**src/rtl/bcd_pkg.sv**
```systemverilog
// rtl/bcd_pkg.sv - shared states, ASCII constants and digit helper for bin_to_ascii_bcd
package bcd_pkg;

    typedef enum logic [1:0] {
        IDLE    = 2'd0,
        CONVERT = 2'd1,
        FORMAT  = 2'd2,
        PRESENT = 2'd3
    } bcd_state_e;

    localparam logic [7:0]  ASCII_ZERO  = 8'h30;
    localparam logic [7:0]  ASCII_SPACE = 8'h20;
    localparam logic [7:0]  ASCII_DASH  = 8'h2D;
    localparam int unsigned MAX_DEC     = 999;

    function automatic logic [7:0] digit_to_ascii(input logic [3:0] digit);
        return {4'h0, digit} + ASCII_ZERO;
    endfunction

endpackage

```
**src/rtl/bcd_digit_adj.sv**
```systemverilog
// rtl/bcd_digit_adj.sv - double-dabble digit correction: add 3 when a BCD digit is 5 or more
module bcd_digit_adj (
    input  logic [3:0] d,
    output logic [3:0] q
);

    // 4-bit add on purpose: no carry ever leaves the digit.
    assign q = (d >= 4'd5) ? d + 4'd3 : d;

endmodule

```
**src/rtl/bin_to_ascii_bcd.sv**
```systemverilog
// rtl/bin_to_ascii_bcd.sv - sequential binary to three ASCII decimal digits with a data_ready/more_data handshake
module bin_to_ascii_bcd
    import bcd_pkg::*;
#(
    parameter int W     = 10,
    parameter bit BLANK = 1'b0
) (
    input  logic         clk_i,
    input  logic         rst_i,
    input  logic         valid_i,
    input  logic [W-1:0] bin_i,
    output logic         ready_o,
    output logic [23:0]  data_o,
    output logic         data_ready_o,
    input  logic         more_data_i,
    output logic         overflow_o
);

    localparam logic [1:0] ST_IDLE    = IDLE;
    localparam logic [1:0] ST_CONVERT = CONVERT;
    localparam logic [1:0] ST_FORMAT  = FORMAT;
    localparam logic [1:0] ST_PRESENT = PRESENT;
    localparam logic [3:0] LAST_ITER  = 4'(W - 1);

    logic [1:0]   state;
    logic [3:0]   cnt;
    logic [W-1:0] shift_q;
    logic [11:0]  bcd_q;
    logic         ovf_q;
    logic [11:0]  bcd_adj;
    logic [7:0]   hund_a;
    logic [7:0]   tens_a;
    logic [7:0]   unit_a;
    logic [23:0]  fmt_data;

    bcd_digit_adj u_adj_hund (.d(bcd_q[11:8]), .q(bcd_adj[11:8]));
    bcd_digit_adj u_adj_tens (.d(bcd_q[7:4]),  .q(bcd_adj[7:4]));
    bcd_digit_adj u_adj_unit (.d(bcd_q[3:0]),  .q(bcd_adj[3:0]));

    always_comb begin
        hund_a = digit_to_ascii(bcd_q[11:8]);
        tens_a = digit_to_ascii(bcd_q[7:4]);
        unit_a = digit_to_ascii(bcd_q[3:0]);
        // Tens is only blanked when it is itself a leading zero.
        if (BLANK && (bcd_q[11:8] == 4'd0)) begin
            hund_a = ASCII_SPACE;
            if (bcd_q[7:4] == 4'd0) begin
                tens_a = ASCII_SPACE;
            end
        end
        fmt_data = ovf_q ? {ASCII_DASH, ASCII_DASH, ASCII_DASH} : {hund_a, tens_a, unit_a};
    end

    assign ready_o = (state == ST_IDLE);

    always_ff @(posedge clk_i or posedge rst_i) begin
        if (rst_i) begin
            state        <= ST_IDLE;
            cnt          <= 4'd0;
            shift_q      <= '0;
            bcd_q        <= 12'd0;
            ovf_q        <= 1'b0;
            data_o       <= 24'h000000;
            data_ready_o <= 1'b0;
            overflow_o   <= 1'b0;
        end else begin
            case (state)
                ST_IDLE: begin
                    if (valid_i) begin
                        shift_q <= bin_i;
                        bcd_q   <= 12'd0;
                        cnt     <= 4'd0;
                        ovf_q   <= (32'(bin_i) > MAX_DEC);
                        state   <= ST_CONVERT;
                    end
                end
                ST_CONVERT: begin
                    {bcd_q, shift_q} <= {bcd_adj, shift_q} << 1;
                    cnt              <= cnt + 4'd1;
                    if (cnt == LAST_ITER) begin
                        state <= ST_FORMAT;
                    end
                end
                ST_FORMAT: begin
                    data_o     <= fmt_data;
                    overflow_o <= ovf_q;
                    state      <= ST_PRESENT;
                end
                ST_PRESENT: begin
                    // data_ready_o rises one cycle into PRESENT, so a held more_data_i still sees every result.
                    if (!data_ready_o) begin
                        data_ready_o <= 1'b1;
                    end else if (more_data_i) begin
                        data_ready_o <= 1'b0;
                        state        <= ST_IDLE;
                    end
                end
                default: state <= ST_IDLE;
            endcase
        end
    end

endmodule
```
**config.mk**
```make
export PLATFORM = ihp-sg13g2
export DESIGN_NAME = bin_to_ascii_bcd
export DESIGN_NICKNAME = d
export VERILOG_FILES = /design/src/rtl/bcd_pkg.sv /design/src/rtl/bcd_digit_adj.sv /design/src/rtl/bin_to_ascii_bcd.sv
export SDC_FILE = /design/constraint.sdc
export NUM_CORES = 1
export LEC_CHECK = 0
export BUFFER_PORTS_ARGS = -buffer_cell sg13g2_buf_2
export CORE_MARGIN = 20
export CORE_UTILIZATION = 40
export CTS_CLUSTER_SIZE = 5
export DETAILED_ROUTE_END_ITERATION = 16
export HOLD_SLACK_MARGIN = 0.08
export SYNTH_ARGS = -nofsm -noshare
export SYNTH_HDL_FRONTEND = slang
export SYNTH_HIERARCHICAL = 1
export SYNTH_SLANG_ARGS = --single-unit
```
**constraint.sdc**
```tcl
create_clock -name clk_i -period 3.2 [get_ports clk_i]
set_input_delay 0.96 -clock clk_i [delete_from_list [all_inputs] [get_ports clk_i]]
set_output_delay 0.96 -clock clk_i [all_outputs]
set_load 0.02 [all_outputs]
```
**ihp-sg13g2_excerpts/config.mk**
```make
# From ihp-sg13g2/config.mk (excerpt)
# The design's config.mk overrides what is set with ?=.
export DONT_USE_CELLS += \
sg13g2_lgcp_1 \
sg13g2_sighold \
sg13g2_slgcp_1 \
sg13g2_dfrbp_2
export MIN_ROUTING_LAYER    ?= Metal2
export MAX_ROUTING_LAYER    ?= Metal5
```
**ihp-sg13g2_excerpts/tech.lef**
```lef
# From ihp-sg13g2/lef/sg13g2_tech.lef (excerpt)
LAYER Metal2
  TYPE ROUTING ;
  DIRECTION VERTICAL ;
  PITCH 0.48 ;
  WIDTH 0.20 ;
END Metal2
LAYER Metal3
  TYPE ROUTING ;
  DIRECTION HORIZONTAL ;
  PITCH 0.42 ;
  WIDTH 0.20 ;
END Metal3
LAYER Metal4
  TYPE ROUTING ;
  DIRECTION VERTICAL ;
  PITCH 0.48 ;
  WIDTH 0.20 ;
END Metal4
LAYER Metal5
  TYPE ROUTING ;
  DIRECTION HORIZONTAL ;
  PITCH 0.42 ;
  WIDTH 0.20 ;
END Metal5
# From ihp-sg13g2/lef/sg13g2_stdcell.lef (excerpt)
SITE CoreSite
  CLASS CORE ;
  SIZE 0.48 BY 3.78 ;
END CoreSite
```
**ihp-sg13g2_excerpts/setRC.tcl**
```tcl
# From ihp-sg13g2/setRC.tcl (excerpt)
# kohm/um and pF/um, for estimates until the routed wires are extracted.
set_layer_rc -layer Metal2 -resistance 2.53519E-03 -capacitance 1.69121E-04
set_layer_rc -layer Metal3 -resistance 1.54329E-03 -capacitance 1.82832E-04
set_layer_rc -layer Metal4 -resistance 6.31424E-04 -capacitance 1.66454E-04
set_layer_rc -layer Metal5 -resistance 6.84051E-04 -capacitance 8.57431E-05
set_wire_rc -signal -resistance 2.07259E-03 -capacitance 1.73072E-04
set_wire_rc -clock -resistance 2.48603E-03 -capacitance 1.44812E-04
```
**ihp-sg13g2_excerpts/cells.lib**
```liberty
/* Excerpt of the cell library that the flow read, with its values unchanged. Cells: for some kinds
   of gate, the type with the most total area after synthesis of run 1. It also covers part of the
   worst setup path after synthesis of run 1. Delay tables are given for some arcs of that path, cut
   to the rows and columns near its slews and loads. Of an arc's conditions, only those that set its
   delay on the path are kept. Everything else is left out. */
/* ihp-sg13g2/lib/sg13g2_stdcell_typ_1p20V_25C.lib */
library (sg13g2_stdcell_typ_1p20V_25C) {
  delay_model : table_lookup;
  capacitive_load_unit (1,pf);
  leakage_power_unit : "1pW";
  time_unit : "1ns";
  voltage_unit : "1V";
  nom_temperature : 25;
  nom_voltage : 1.2;
  operating_conditions (sg13g2_stdcell_typ_1p20V_25C) {
    process : 1;
    temperature : 25;
    voltage : 1.2;
  }
  lu_table_template (TIMING_DELAY_7x7ds1) {
    variable_1 : input_net_transition;
    variable_2 : total_output_net_capacitance;
  }
  cell (sg13g2_a21o_1) {
    area : 12.7008;
    cell_leakage_power : 158.296;
    pin (X) {
      direction : "output";
      function : "((A1*A2)+B1)";
      max_capacitance : 0.3;
    }
    pin (A1) {
      direction : "input";
      capacitance : 0.00271758;
    }
    pin (A2) {
      direction : "input";
      capacitance : 0.00280734;
    }
    pin (B1) {
      direction : "input";
      capacitance : 0.00263163;
    }
  }
  cell (sg13g2_and2_1) {
    area : 9.072;
    cell_leakage_power : 137.61;
    pin (X) {
      direction : "output";
      function : "(A*B)";
      max_capacitance : 0.3;
    }
    pin (A) {
      direction : "input";
      capacitance : 0.00254256;
    }
    pin (B) {
      direction : "input";
      capacitance : 0.00253612;
    }
  }
  cell (sg13g2_buf_8) {
    area : 23.5872;
    pin (X) {
      direction : "output";
      function : "A";
      max_capacitance : 2.4;
      timing () {
        related_pin : "A";
        timing_sense : positive_unate;
        timing_type : combinational;
        cell_rise (TIMING_DELAY_7x7ds1) {
          index_1 ("0.0186, 0.0966, 0.174");
          index_2 ("0.001, 0.1872");
          values ( \
            "0.0558704, 0.128711", \
            "0.0936785, 0.167695", \
            "0.118276, 0.194256" \
          );
        }
      }
    }
    pin (A) {
      direction : "input";
      capacitance : 0.00856578;
    }
  }
  cell (sg13g2_dfrbpq_1) {
    area : 48.9888;
    cell_leakage_power : 510.516;
    pin (Q) {
      direction : "output";
      function : "IQ";
      max_capacitance : 0.3;
    }
    pin (CLK) {
      direction : "input";
      capacitance : 0.00276968;
    }
    pin (D) {
      direction : "input";
      capacitance : 0.00141962;
    }
    pin (RESET_B) {
      direction : "input";
      capacitance : 0.00508666;
    }
    ff (IQ,IQN) {
      clear : "RESET_B'";
      clocked_on : "CLK";
      next_state : "D";
    }
  }
  cell (sg13g2_mux2_1) {
    area : 18.144;
    cell_leakage_power : 246.339;
    pin (X) {
      direction : "output";
      function : "(!S*A0)+(S*A1)";
      max_capacitance : 0.3;
      timing () {
        related_pin : "S";
        timing_sense : negative_unate;
        timing_type : combinational;
        when : "(A0 * !A1)";
        cell_fall (TIMING_DELAY_7x7ds1) {
          index_1 ("0.0186, 0.0966");
          index_2 ("0.001, 0.0234");
          values ( \
            "0.138607, 0.204684", \
            "0.171992, 0.237997" \
          );
        }
      }
    }
    pin (A0) {
      direction : "input";
      capacitance : 0.00278055;
    }
    pin (A1) {
      direction : "input";
      capacitance : 0.00288461;
    }
    pin (S) {
      direction : "input";
      capacitance : 0.00505031;
    }
  }
  cell (sg13g2_nor2_1) {
    area : 7.2576;
    pin (Y) {
      direction : "output";
      function : "!(A+B)";
      max_capacitance : 0.3;
      timing () {
        related_pin : "B";
        timing_sense : negative_unate;
        timing_type : combinational;
        cell_rise (TIMING_DELAY_7x7ds1) {
          index_1 ("0.0186, 0.0966");
          index_2 ("0.001, 0.0234, 0.039");
          values ( \
            "0.0354437, 0.167884, 0.257977", \
            "0.0583183, 0.203188, 0.293381" \
          );
        }
      }
    }
    pin (A) {
      direction : "input";
      capacitance : 0.00304068;
    }
    pin (B) {
      direction : "input";
      capacitance : 0.00291906;
    }
  }
  cell (sg13g2_o21ai_1) {
    area : 9.072;
    cell_leakage_power : 126.64;
    pin (Y) {
      direction : "output";
      function : "!((A1+A2)*B1)";
      max_capacitance : 0.3;
    }
    pin (A1) {
      direction : "input";
      capacitance : 0.00337155;
    }
    pin (A2) {
      direction : "input";
      capacitance : 0.0033406;
    }
    pin (B1) {
      direction : "input";
      capacitance : 0.00320963;
    }
  }
  cell (sg13g2_or2_1) {
    area : 9.072;
    pin (X) {
      direction : "output";
      function : "(A+B)";
      max_capacitance : 0.3;
      timing () {
        related_pin : "B";
        timing_sense : positive_unate;
        timing_type : combinational;
        cell_rise (TIMING_DELAY_7x7ds1) {
          index_1 ("0.0966, 0.174");
          index_2 ("0.001, 0.0234");
          values ( \
            "0.0863646, 0.152687", \
            "0.107793, 0.174958" \
          );
        }
      }
    }
    pin (A) {
      direction : "input";
      capacitance : 0.00246875;
    }
    pin (B) {
      direction : "input";
      capacitance : 0.00229712;
    }
  }
}
```
Yosys cells after proc, flatten, opt, wreduce, memory -nomap -nowiden
Index checks and enable logic that the tools add are counted.
Widths: inputs -> output; s select.

cells by class
  add/sub/neg operators = 7
  order comparisons = 4
  equal/unequal tests = 8
  muxes and demuxes = 17
  reduce and logical (&&, ||, !) cells = 5

operator list
  operator              count
  $pmux 12 s2           1
  $mux 23               1
  $add 4x6->7 const B   3
  $pmux 10 s2           1
  $ge 4x3->1 const B    3
  $mux 12               1
  $mux 4                3
  $gt 10x10->1 const B  1
  $mux 10               1
  $add 4x2->4 const B   2
  $mux 2                4
  $ne 2x2->1 const B    4
  $pmux 2 s4            1
  $pmux 4 s2            1
  $add 4x1->4 const B   1
  $eq 2x2->1 const B    2
  $eq 4x4->1 const B    1
  $reduce_and 2->1      2
  $reduce_and 4->1      1
  $add 3x2->3 const B   1
  $mux 3                1
  $eq 2x1->1 const B    1
  $logic_not 2->1       1
  $mux 1                2
  $reduce_bool 2->1     1

storage, ports and cells
  flip-flop bits (word level) = 55
  word-level logic and storage cells = 49

Logic depth before layout (Yosys ltp)
Gate-level depths: netlist of run 1.

  depth in word-level cells = 3
  depth in mapped cells = 6
  depth with buffers taken out = 4

By module
The synthesis of run 1 kept the hierarchy.

modules (own cells, without submodules)
  module            times used  cells an instance  area each (µm²)  sequential area each (µm²)
  bin_to_ascii_bcd  1           190                3790.2           2204.5
  bcd_digit_adj     3           13                 143.3            0.0

Worst setup path after synthesis of run 1
Ideal clock, no wire load.

  kind = input-to-reg
  start point = input valid_i
  end point = register shift_q[1]
  setup time = 0.122 ns
  arrival = 1.484 ns
  required time = 3.078 ns
  path slack = 1.594 ns
  stages = 5
  buffers on the path = 2
  cells stage by stage = nor2_1 or2_1 buf_8 buf_8 mux2_1

between the ends
  word-level cells in the longest chain between the ends = 2

RTL lines
  item                        RTL line                source
  from (decl)                 bin_to_ascii_bcd.sv:10  input logic valid_i,
  $ne 2x2->1 (no line)        --
  $reduce_and 2->1 (no line)  --
  to (signal assigned)        bin_to_ascii_bcd.sv:70  shift_q <= bin_i;
  to (signal assigned)        bin_to_ascii_bcd.sv:78  {bcd_q, shift_q} <= {bcd_adj, shift_q} << 1;
  to (decl)                   bin_to_ascii_bcd.sv:27  logic [W-1:0] shift_q;

Every way passes these cells.
A chain may end at the register's enable or synchronous reset.

Worst setup path in the final report of run 1
  start point = register state[0]
  end point = output ready_o

between the ends
  word-level cells in the longest chain between the ends = 1

RTL lines
  item                    RTL line                source
  from (decl)             bin_to_ascii_bcd.sv:25  logic [1:0] state;
  from (signal assigned)  bin_to_ascii_bcd.sv:58  state <= ST_IDLE;
  from (signal assigned)  bin_to_ascii_bcd.sv:74  state <= ST_CONVERT;
  from (signal assigned)  bin_to_ascii_bcd.sv:81  state <= ST_FORMAT;
  $logic_not 2->1         bin_to_ascii_bcd.sv:54  assign ready_o = (state == ST_IDLE);
  to (decl)               bin_to_ascii_bcd.sv:12  output logic ready_o,

Every way passes these cells.

The excerpt's cells in the synthesized netlist of run 1
cells by type
  cell type         count  area of all instances (µm²)
  dfrbpq_1          45     2204.5
  mux2_1            26     471.7
  a21o_1            15     190.5
  o21ai_1           15     136.1
  and2_1            12     108.9
  buf_8             4      94.3
  nor2_1            10     72.6
  or2_1             2      18.1
  other types (18)  100    923.4
  all cells         229    4220.1

Cell delays on the worst setup path before layout of run 1
Ideal clock, no wire load.

launch
  kind = input-to-reg
  arrival at the input port = 0.9600 ns

arc by arc
  cell type  timing arc  edges         input transition (ns)  output load (pF)  arc delay (ns)
  nor2_1     B to Y      fall to rise  0.0000                 0.0129            0.0990
  or2_1      B to X      rise to rise  0.1267                 0.0087            0.1176
  buf_8      A to X      rise to rise  0.0485                 0.0327            0.0828
  buf_8      A to X      rise to rise  0.0310                 0.0421            0.0780
  mux2_1     S to X      rise to fall  0.0347                 0.0014            0.1468

end of the path
  arrival = 1.4842 ns
  required time = 3.0783 ns
  path slack = 1.5941 ns

==> out/summary.txt, run 1 <==
DRT
----------------------------------------------------------------------------------
Metal3 routed WL                                                           3220 µm
Routed WL                                                                  6370 µm
Total iterations of the first detailed-routing run                               4
Detailed-route via count                                                      1595
Length of routed Metal4 wiring                                               71 µm
Vias/cell                                                                     5.82
Highest metal layer with signal wires                                       Metal4
Number of nets with antenna violations after routing                             0
Routed wirelength normalized by instance count                             23.3 µm
Drt drc                                                                          0
Initial DRC Count                                                               58
Routed length on Metal2                                                    3080 µm

FLOORPLAN
----------------------------------------------------------------------------------
Boundary pin count                                                              41
Num rows                                                                        26
Tap cells                                                                        0
Placeable core region                                                    10000 µm²
Die footprint                                                            20300 µm²
Effective utilization at floorplan                                           0.418
Width of the die                                                            142 µm
Vertical extent of the die                                                  142 µm

GRT
----------------------------------------------------------------------------------
Number of antenna violations at the first check in global routing                0
Largest net degree at the start of global routing                                9
Total congestion overflow after global routing                                   0
Via count of the first global-routing pass                                    1736
Global-route wire length before repair                                    10400 µm
Total routing resource utilization after global routing                     0.0455

SETUP PATH
----------------------------------------------------------------------------------
Worst-path cell chain                                                 nor2_1 -> buf_2
Setup crit end kind                                                     output pin
Class of the most critical setup path                                 flip-flop to output pin
Worst EP arrival                                                           0.73 ns
Highest cell delay on the worst timing path                                0.25 ns
Req. time, crit path                                                       2.24 ns
Top fanout value on the critical path                                            8
Crit path max-delay cell type                                         sg13g2_dfrbpq_1
CP Launch Type                                                           flip-flop

FINISH
----------------------------------------------------------------------------------
Total inserted antenna cells                                                     0
Fraction of final layout cells sized beyond drive strength 1                 0.182
Number of standard cells in the final layout excluding fillers                 274
Total of fill cells in the finished design                                     601
Nets                                                                           287
Signed area change from the synthesized netlist to the final layout          8.21%

SYNTH
----------------------------------------------------------------------------------
Syn Std Cell Area                                                         4200 µm²
Warning count from the yosys run                                                 6
Synthesized area per cell                                                 18.5 µm²
Cells after Synth                                                              227

TIMING
----------------------------------------------------------------------------------
Slew HR                                                                      0.905
Max-fanout violation count                                                       0
Setup TNS Final                                                               0 ns
Number of hold-slack violations in the final timing report                       0
Worst-case clock skew                                                   0.00599 ns
Minimum clock period after layout                                          1.69 ns
Worst hold margin                                                         0.285 ns
Total count of max-transition violations in the final report                     0
Maximum frequency from static timing analysis                              591 MHz
Period Utilization, post-route                                               0.529
Setup repair after global routing missed its margin                             no
Transition time of the tightest slew-check pin                            0.238 ns
Final Setup Violations                                                           0
Worst setup margin                                                         1.51 ns

PWR
----------------------------------------------------------------------------------
Peak VDD IR                                                                4.25 mV
Power density relative to cell area                                     487 nW/µm²
Static power due to leakage                                               0.366 µW

CLOCK NETWORK
----------------------------------------------------------------------------------
Clock transition at the registers of the reported paths                    0.04 ns
Clock latency reported for the late side of the worst-skew pair            0.22 ns
Cts hold-fix bufs                                                                0
Post_cts resized                                                                 0
Maximum level of the CTS H-tree                                                  3
Maximum count of clock buffers along a single path                               2
CTS tree                                                                      done
Cell at the root of the clock tree                                    sg13g2_buf_4
Post-CTS setup buffers                                                           0
Number of CTS-inserted buffers                                                   9
Sink Count                                                                      45

MIN PATH
----------------------------------------------------------------------------------
Type of the tightest min-delay check                                  flip-flop to flip-flop

PLACE
----------------------------------------------------------------------------------
Post-Place Worst Slack                                                     1.31 ns
Final weighted congestion in routability-driven placement                    0.495
Count of buffers from port buffering                                            34
Count of placed standard cells including taps                                  262
Post-DP HPWL                                                               4820 µm

RUN
----------------------------------------------------------------------------------
Number of max-cap violations                                                     0

STATUS
----------------------------------------------------------------------------------
Outcome                                                                  completed

critical path: cells and delay by family, from the launching register on:
family,cells,cell delay [ns]
buffers and inverters,1,0.14
DFF,1,0.25
and+or+nand+nor,1,0.13
cells in the final DEF (no fill, tap or decap), drive strengths merged:
cell / instances
buf: 60
dfrbpq: 45
mux2: 29
inv: 20
a21o: 15
o21ai: 14
a21oi: 12
and2: 12
nor2: 10
nor3: 10
nand2b: 9
nor2b: 9
nand2: 7
tielo: 6
or2: 5
a22oi: 4
nand4: 3
nand3: 2
xnor2: 2
registers in the layout, summed over array words and instances, names as in the netlist:
register / flops
bcd_q: 12
data_o: 14
ovf_q: 1
data_ready_o: 1
state: 2
shift_q: 10
cnt: 4
overflow_o: 1
final timing paths:
path | depth (start not counted) | endpoint | from | slack, ns
worst max register to register | 5 | bcd_q[3] | state[0] | 2.06
worst min register to register | 2 | data_o[9] | data_o[9] | 0.28
max in group asynchronous | 4 | data_o[19] | rst_i | 1.64
min in group asynchronous | 2 | data_ready_o | rst_i | 1.02
worst min-delay path | 2 | data_o[9] | data_o[9] | 0.28
worst max-delay path | 2 | ready_o | state[0] | 1.51
power breakdown:
group	internal (µW)	switching (µW)
registers	1110	140
logic	417	321
clock network	106	120
total	1630	581
per-layer routing:
metal / track usage / vias to the layer above
Metal4: 0 / 0
Metal1: - / 871
Metal5: 0 / -
Metal3: 0.0817 / 8
Metal2: 0.102 / 716
per-stage QoR:
stage	power (µW)	cell area, µm²	util
CTS	2230	4540	0.452
finish	2210	4540	0.452
detailed placement	2010	4390	0.437
global route	2340	4540	0.452
global placement	1990	4390	0.437
floorplan	1890	4230	-
area by class of cell:
type,count,area [µm²],share of cell area
Sequential cell,45,2200,0.485
Multi-Input combinational cell,143,1620,0.357
Timing Repair Buffer,51,432,0.0951
Clock buffer,9,131,0.0288
Inverter,17,92.5,0.0204
Tie cell,6,43.5,0.00959
Clock inverter,3,16.3,0.00360
No activity file was read; power rests on OpenSTA's default activity.
==> inputs of run 2 (changes only) <==
Clock period 3.2 ns to 1.45 ns, I/O delays scaled along.
==> run 2 against run 1 <==
  * Clock skew shrank 0.00070 ns
  * Critical path depth grew 1
  * Die area is the same
  * First-iteration DRC count shrank 38%
  * Critical path type unchanged
  * Largest cell class unchanged
==> out/summary.txt, run 2 (synthesis results as in run 1) <==
TIMING
----------------------------------------------------------------------------------
Max-fanout violation count                                                       0
Setup TNS Final                                                               0 ns
Worst setup margin                                                        0.146 ns
Minimum clock period after layout                                          1.30 ns
Slew HR                                                                      0.910
Worst-case clock skew                                                   0.00529 ns
Number of hold-slack violations in the final timing report                       0
Period Utilization, post-route                                               0.900
Total count of max-transition violations in the final report                     0
Setup repair after global routing missed its margin                             no
Maximum frequency from static timing analysis                              767 MHz
Transition time of the tightest slew-check pin                            0.225 ns
Final Setup Violations                                                           0

PWR
----------------------------------------------------------------------------------
Power density relative to cell area                                    1070 nW/µm²
Peak VDD IR                                                                10.3 mV
Static power due to leakage                                               0.359 µW

DRT
----------------------------------------------------------------------------------
Initial DRC Count                                                               36
Total iterations of the first detailed-routing run                               4
Routed WL                                                                  6340 µm
Vias/cell                                                                     5.75
Routed wirelength normalized by instance count                             22.7 µm
Routed length on Metal2                                                    3160 µm
Detailed-route via count                                                      1609
Metal3 routed WL                                                           3130 µm
Number of nets with antenna violations after routing                             0
Drt drc                                                                          0
Length of routed Metal4 wiring                                               61 µm

FINISH
----------------------------------------------------------------------------------
Regs by FF count                                                      data_o (14), bcd_q (12), shift_q (10)
Fraction of final layout cells sized beyond drive strength 1                 0.196
Total inserted antenna cells                                                     0
Total of fill cells in the finished design                                     615
Nets                                                                           293
Signed area change from the synthesized netlist to the final layout          10.2%
Flip-flop count of the largest register, all copies and words added             14
Multi-input gate area                                                     1620 µm²
Highest-count cells in the layout ignoring fill and taps              sg13g2_dfrbpq_1, sg13g2_buf_2, sg13g2_mux2_1, sg13g2_inv_1, sg13g2_buf_1
Leading cell type in the layout, fill and taps excluded               sg13g2_dfrbpq_1
Storage cell area                                                         2200 µm²
Register with the most flip-flops                                           data_o

SETUP PATH
----------------------------------------------------------------------------------
Class of the most critical setup path                                 flip-flop to output pin
CP Launch Type                                                           flip-flop
Setup crit end kind                                                     output pin
Req. time, crit path                                                       1.02 ns
Worst EP arrival                                                           0.87 ns
Top fanout value on the critical path                                            7

GRT
----------------------------------------------------------------------------------
Global-route wire length before repair                                    10400 µm
Via count of the first global-routing pass                                    1773
Largest net degree at the start of global routing                                9
Total congestion overflow after global routing                                   0
Total routing resource utilization after global routing                     0.0459
Number of antenna violations at the first check in global routing                0

CLOCK NETWORK
----------------------------------------------------------------------------------
Clock transition at the registers of the reported paths                    0.05 ns
Clock latency reported for the late side of the worst-skew pair            0.23 ns
Sink Count                                                                      45
Maximum level of the CTS H-tree                                                  3
Post_cts resized                                                                 0
Number of CTS-inserted buffers                                                   9
Maximum count of clock buffers along a single path                               2
Post-CTS setup buffers                                                           0
CTS tree                                                                      done
Cts hold-fix bufs                                                                0
Cell at the root of the clock tree                                    sg13g2_buf_4

FLOORPLAN
----------------------------------------------------------------------------------
Effective utilization at floorplan                                           0.418
Boundary pin count                                                              41
Die footprint                                                            20300 µm²
Num rows                                                                        26
Width of the die                                                            142 µm
Tap cells                                                                        0
Placeable core region                                                    10000 µm²
Vertical extent of the die                                                  142 µm

STATUS
----------------------------------------------------------------------------------
Outcome                                                                  completed

MIN PATH
----------------------------------------------------------------------------------
Type of the tightest min-delay check                                  flip-flop to flip-flop

RUN
----------------------------------------------------------------------------------
Number of max-cap violations                                                     0

PLACE
----------------------------------------------------------------------------------
Count of buffers from port buffering                                            34
Post-DP HPWL                                                               4700 µm
Final weighted congestion in routability-driven placement                    0.494
Post-Place Worst Slack                                                    0.263 ns

[run 2: cell types whose count changed in the layout (fill, tap and decap cells not counted), sizes merged]
cell,change
buf,+6
[run 2: area by class of cell]
| cell class | count | share of cell area |
|---|---|---|
| clock buffers | 9 | 0.0283 |
| flip-flops and latches | 45 | 0.477 |
| tie cells | 6 | 0.00942 |
| repair buffers | 57 | 0.111 |
| multi-input cells | 143 | 0.351 |
| inverters | 17 | 0.0200 |
| clock inverters | 3 | 0.00353 |
[run 2: per-stage QoR]
stage	hold WS (ns)	area [µm²]	util	total power, µW	instances
after floorplan	0.270	4230	-	4170	232
after global placement	0.274	4480	0.445	4450	268
after detailed placement	0.278	4480	0.445	4490	268
after CTS	0.290	4620	0.460	5000	280
after global routing	0.306	4620	0.460	5250	280
final	0.286	4620	0.460	4950	280
[run 2: worst paths after layout]
kind                           start         end  slack, ns  cells past startpoint
min in group asynchronous      rst_i      cnt[1]       0.44                      2
min reg2reg                data_o[9]   data_o[9]       0.29                      2
max                         state[1]     ready_o       0.15                      3
max in group asynchronous      rst_i  shift_q[5]       0.60                      4
max reg2reg                 state[0]  shift_q[8]       0.27                      4
min                        data_o[9]   data_o[9]       0.29                      2
[run 2: power by group]
part           switching, µW  internal (µW)  total, µW
sequential               310           2440       2750
clock                    268            234        502
combinational            719            974       1690
total                   1300           3650       4950
[run 2: worst max-delay path, cell delays in order (launching register included)]
cell and delay, ns:
sg13g2_dfrbpq_1 0.23, sg13g2_buf_1 0.15, sg13g2_nor2_1 0.13, sg13g2_buf_2 0.13
[run 2: metal layers]
layer | global-route usage | vias to the layer above | part of all wire
Metal1 | - | 888 | -
Metal5 | 0 | - | 0
Metal2 | 0.105 | 707 | 0.50
Metal4 | 0 | 0 | 0.0096
Metal3 | 0.0812 | 14 | 0.49
==> inputs of run 3 (changes only) <==
Settings changed: CORE_UTILIZATION 40 to 35.
==> run 3 against run 2 <==
  * Final cell count stayed put
  * Final area is 0.24% lower
  * Routed wire length increased by 1.3%
  * Via count is 0.81% lower
  * Critical endpoint unchanged
  * Largest cell class unchanged
==> out/summary.txt, run 3 (synthesis results as in run 1) <==
CLOCK NETWORK
----------------------------------------------------------------------------------
Maximum level of the CTS H-tree                                                  3
Post_cts resized                                                                 0
Clock transition at the registers of the reported paths                    0.05 ns
Cell at the root of the clock tree                                    sg13g2_buf_4
Maximum count of clock buffers along a single path                               2
Number of CTS-inserted buffers                                                   9
Sink Count                                                                      45
Cts hold-fix bufs                                                                0
Post-CTS setup buffers                                                           0
Clock latency reported for the late side of the worst-skew pair            0.23 ns
CTS tree                                                                      done

FLOORPLAN
----------------------------------------------------------------------------------
Width of the die                                                            150 µm
Boundary pin count                                                              41
Tap cells                                                                        0
Effective utilization at floorplan                                           0.364
Num rows                                                                        28
Placeable core region                                                    11500 µm²
Vertical extent of the die                                                  150 µm
Die footprint                                                            22400 µm²

PWR
----------------------------------------------------------------------------------
Peak VDD IR                                                                8.59 mV
Power density relative to cell area                                    1060 nW/µm²
Static power due to leakage                                               0.453 µW

SETUP PATH
----------------------------------------------------------------------------------
Req. time, crit path                                                       1.02 ns
Class of the most critical setup path                                 flip-flop to output pin
Top fanout value on the critical path                                            8
Origin of the critical flop-to-flop path                                  state[0]
Worst EP arrival                                                           0.76 ns
Start point of the critical path                                          state[0]
CP Launch Type                                                           flip-flop
Setup crit end kind                                                     output pin

RUN
----------------------------------------------------------------------------------
Number of max-cap violations                                                     0

TIMING
----------------------------------------------------------------------------------
Minimum clock period after layout                                          1.20 ns
Worst-case clock skew                                                   0.00494 ns
Total count of max-transition violations in the final report                     0
Setup repair after global routing missed its margin                             no
Final Setup Violations                                                           0
Worst setup margin                                                        0.250 ns
Maximum frequency from static timing analysis                              833 MHz
Setup TNS Final                                                               0 ns
Transition time of the tightest slew-check pin                            0.208 ns
Number of hold-slack violations in the final timing report                       0
Period Utilization, post-route                                               0.827
Slew HR                                                                      0.917
Worst hold margin                                                         0.288 ns
Max-fanout violation count                                                       0

PLACE
----------------------------------------------------------------------------------
Post-DP HPWL                                                               4950 µm
Count of buffers from port buffering                                            34
Post-Place Worst Slack                                                    0.225 ns
Final weighted congestion in routability-driven placement                    0.500

FINISH
----------------------------------------------------------------------------------
Regs by FF count                                                      data_o (14), bcd_q (12), shift_q (10)
Utilization after layout                                                     0.400
Total of fill cells in the finished design                                     728
Signed area change from the synthesized netlist to the final layout          9.90%
Total inserted antenna cells                                                     0
Register with the most flip-flops                                           data_o
Highest-count cells in the layout ignoring fill and taps              sg13g2_dfrbpq_1, sg13g2_buf_2, sg13g2_mux2_1, sg13g2_inv_1, sg13g2_buf_1
Fraction of final layout cells sized beyond drive strength 1                 0.193
Storage cell area                                                         2200 µm²
Multi-input gate area                                                     1620 µm²
Flip-flop count of the largest register, all copies and words added             14
Nets                                                                           293
Leading cell type in the layout, fill and taps excluded               sg13g2_dfrbpq_1

DRT
----------------------------------------------------------------------------------
Detailed-route via count                                                      1596
Drt drc                                                                          0
Routed WL                                                                  6430 µm
Vias/cell                                                                     5.70
Total iterations of the first detailed-routing run                               4
Number of nets with antenna violations after routing                             0
Routed wirelength normalized by instance count                             23.0 µm
Initial DRC Count                                                               63

GRT
----------------------------------------------------------------------------------
Total routing resource utilization after global routing                     0.0415
Global-route wire length before repair                                    10200 µm
Total congestion overflow after global routing                                   0
Largest net degree at the start of global routing                                9
Number of antenna violations at the first check in global routing                0
Via count of the first global-routing pass                                    1699

STATUS
----------------------------------------------------------------------------------
Outcome                                                                  completed

MIN PATH
----------------------------------------------------------------------------------
Type of the tightest min-delay check                                  flip-flop to flip-flop
Startpoint of the most critical hold path                                data_o[1]

run 3: cell count changes in the layout (fill, tap and decap cells not counted):
| cell | change |
|---|---|
| sg13g2_buf_8 | -1 |
| sg13g2_buf_2 | -1 |
| sg13g2_buf_4 | +1 |
| sg13g2_buf_1 | +1 |
run 3: worst paths after layout:
kind | endpoint | slack (ns) | cells past startpoint
setup / recovery | ready_o | 0.25 | 2
hold / removal | data_o[1] | 0.29 | 2
setup reg to reg | shift_q[8] | 0.34 | 4
hold reg to reg | data_o[1] | 0.29 | 2
max in group asynchronous | bcd_q[11] | 0.60 | 4
min in group asynchronous | data_ready_o | 0.48 | 2
run 3: cell type report:
type | count | share of cell area
clock buffers | 9 | 0.0283
clock inverters | 3 | 0.00354
inverters | 17 | 0.0201
multi-input cells | 143 | 0.352
flip-flops and latches | 45 | 0.478
tie cells | 6 | 0.00944
repair buffers | 57 | 0.109
run 3: routing by layer:
layer	up-vias	wire (µm)	track usage
Metal1	888	-	-
Metal2	694	3420	0.101
Metal3	14	2950	0.0686
Metal4	0	57	0
Metal5	-	0	0
run 3: power breakdown:
part	switching, µW	total, µW	internal, µW
combinational	727	1660	933
clock	259	494	234
sequential	312	2750	2440
run 3: through the flow:
stage / power, µW / cells / instance area (µm²)
floorplan: 4170 / 232 / 4230
global placement: 4390 / 268 / 4470
detailed placement: 4440 / 268 / 4470
CTS: 4950 / 280 / 4610
global route: 5180 / 280 / 4610
finish: 4910 / 280 / 4610
run 3: worst max-delay path: stages, from the launching register on:
cell             delay, ns
sg13g2_dfrbpq_1       0.25
sg13g2_nor2_1         0.14
sg13g2_buf_2          0.14
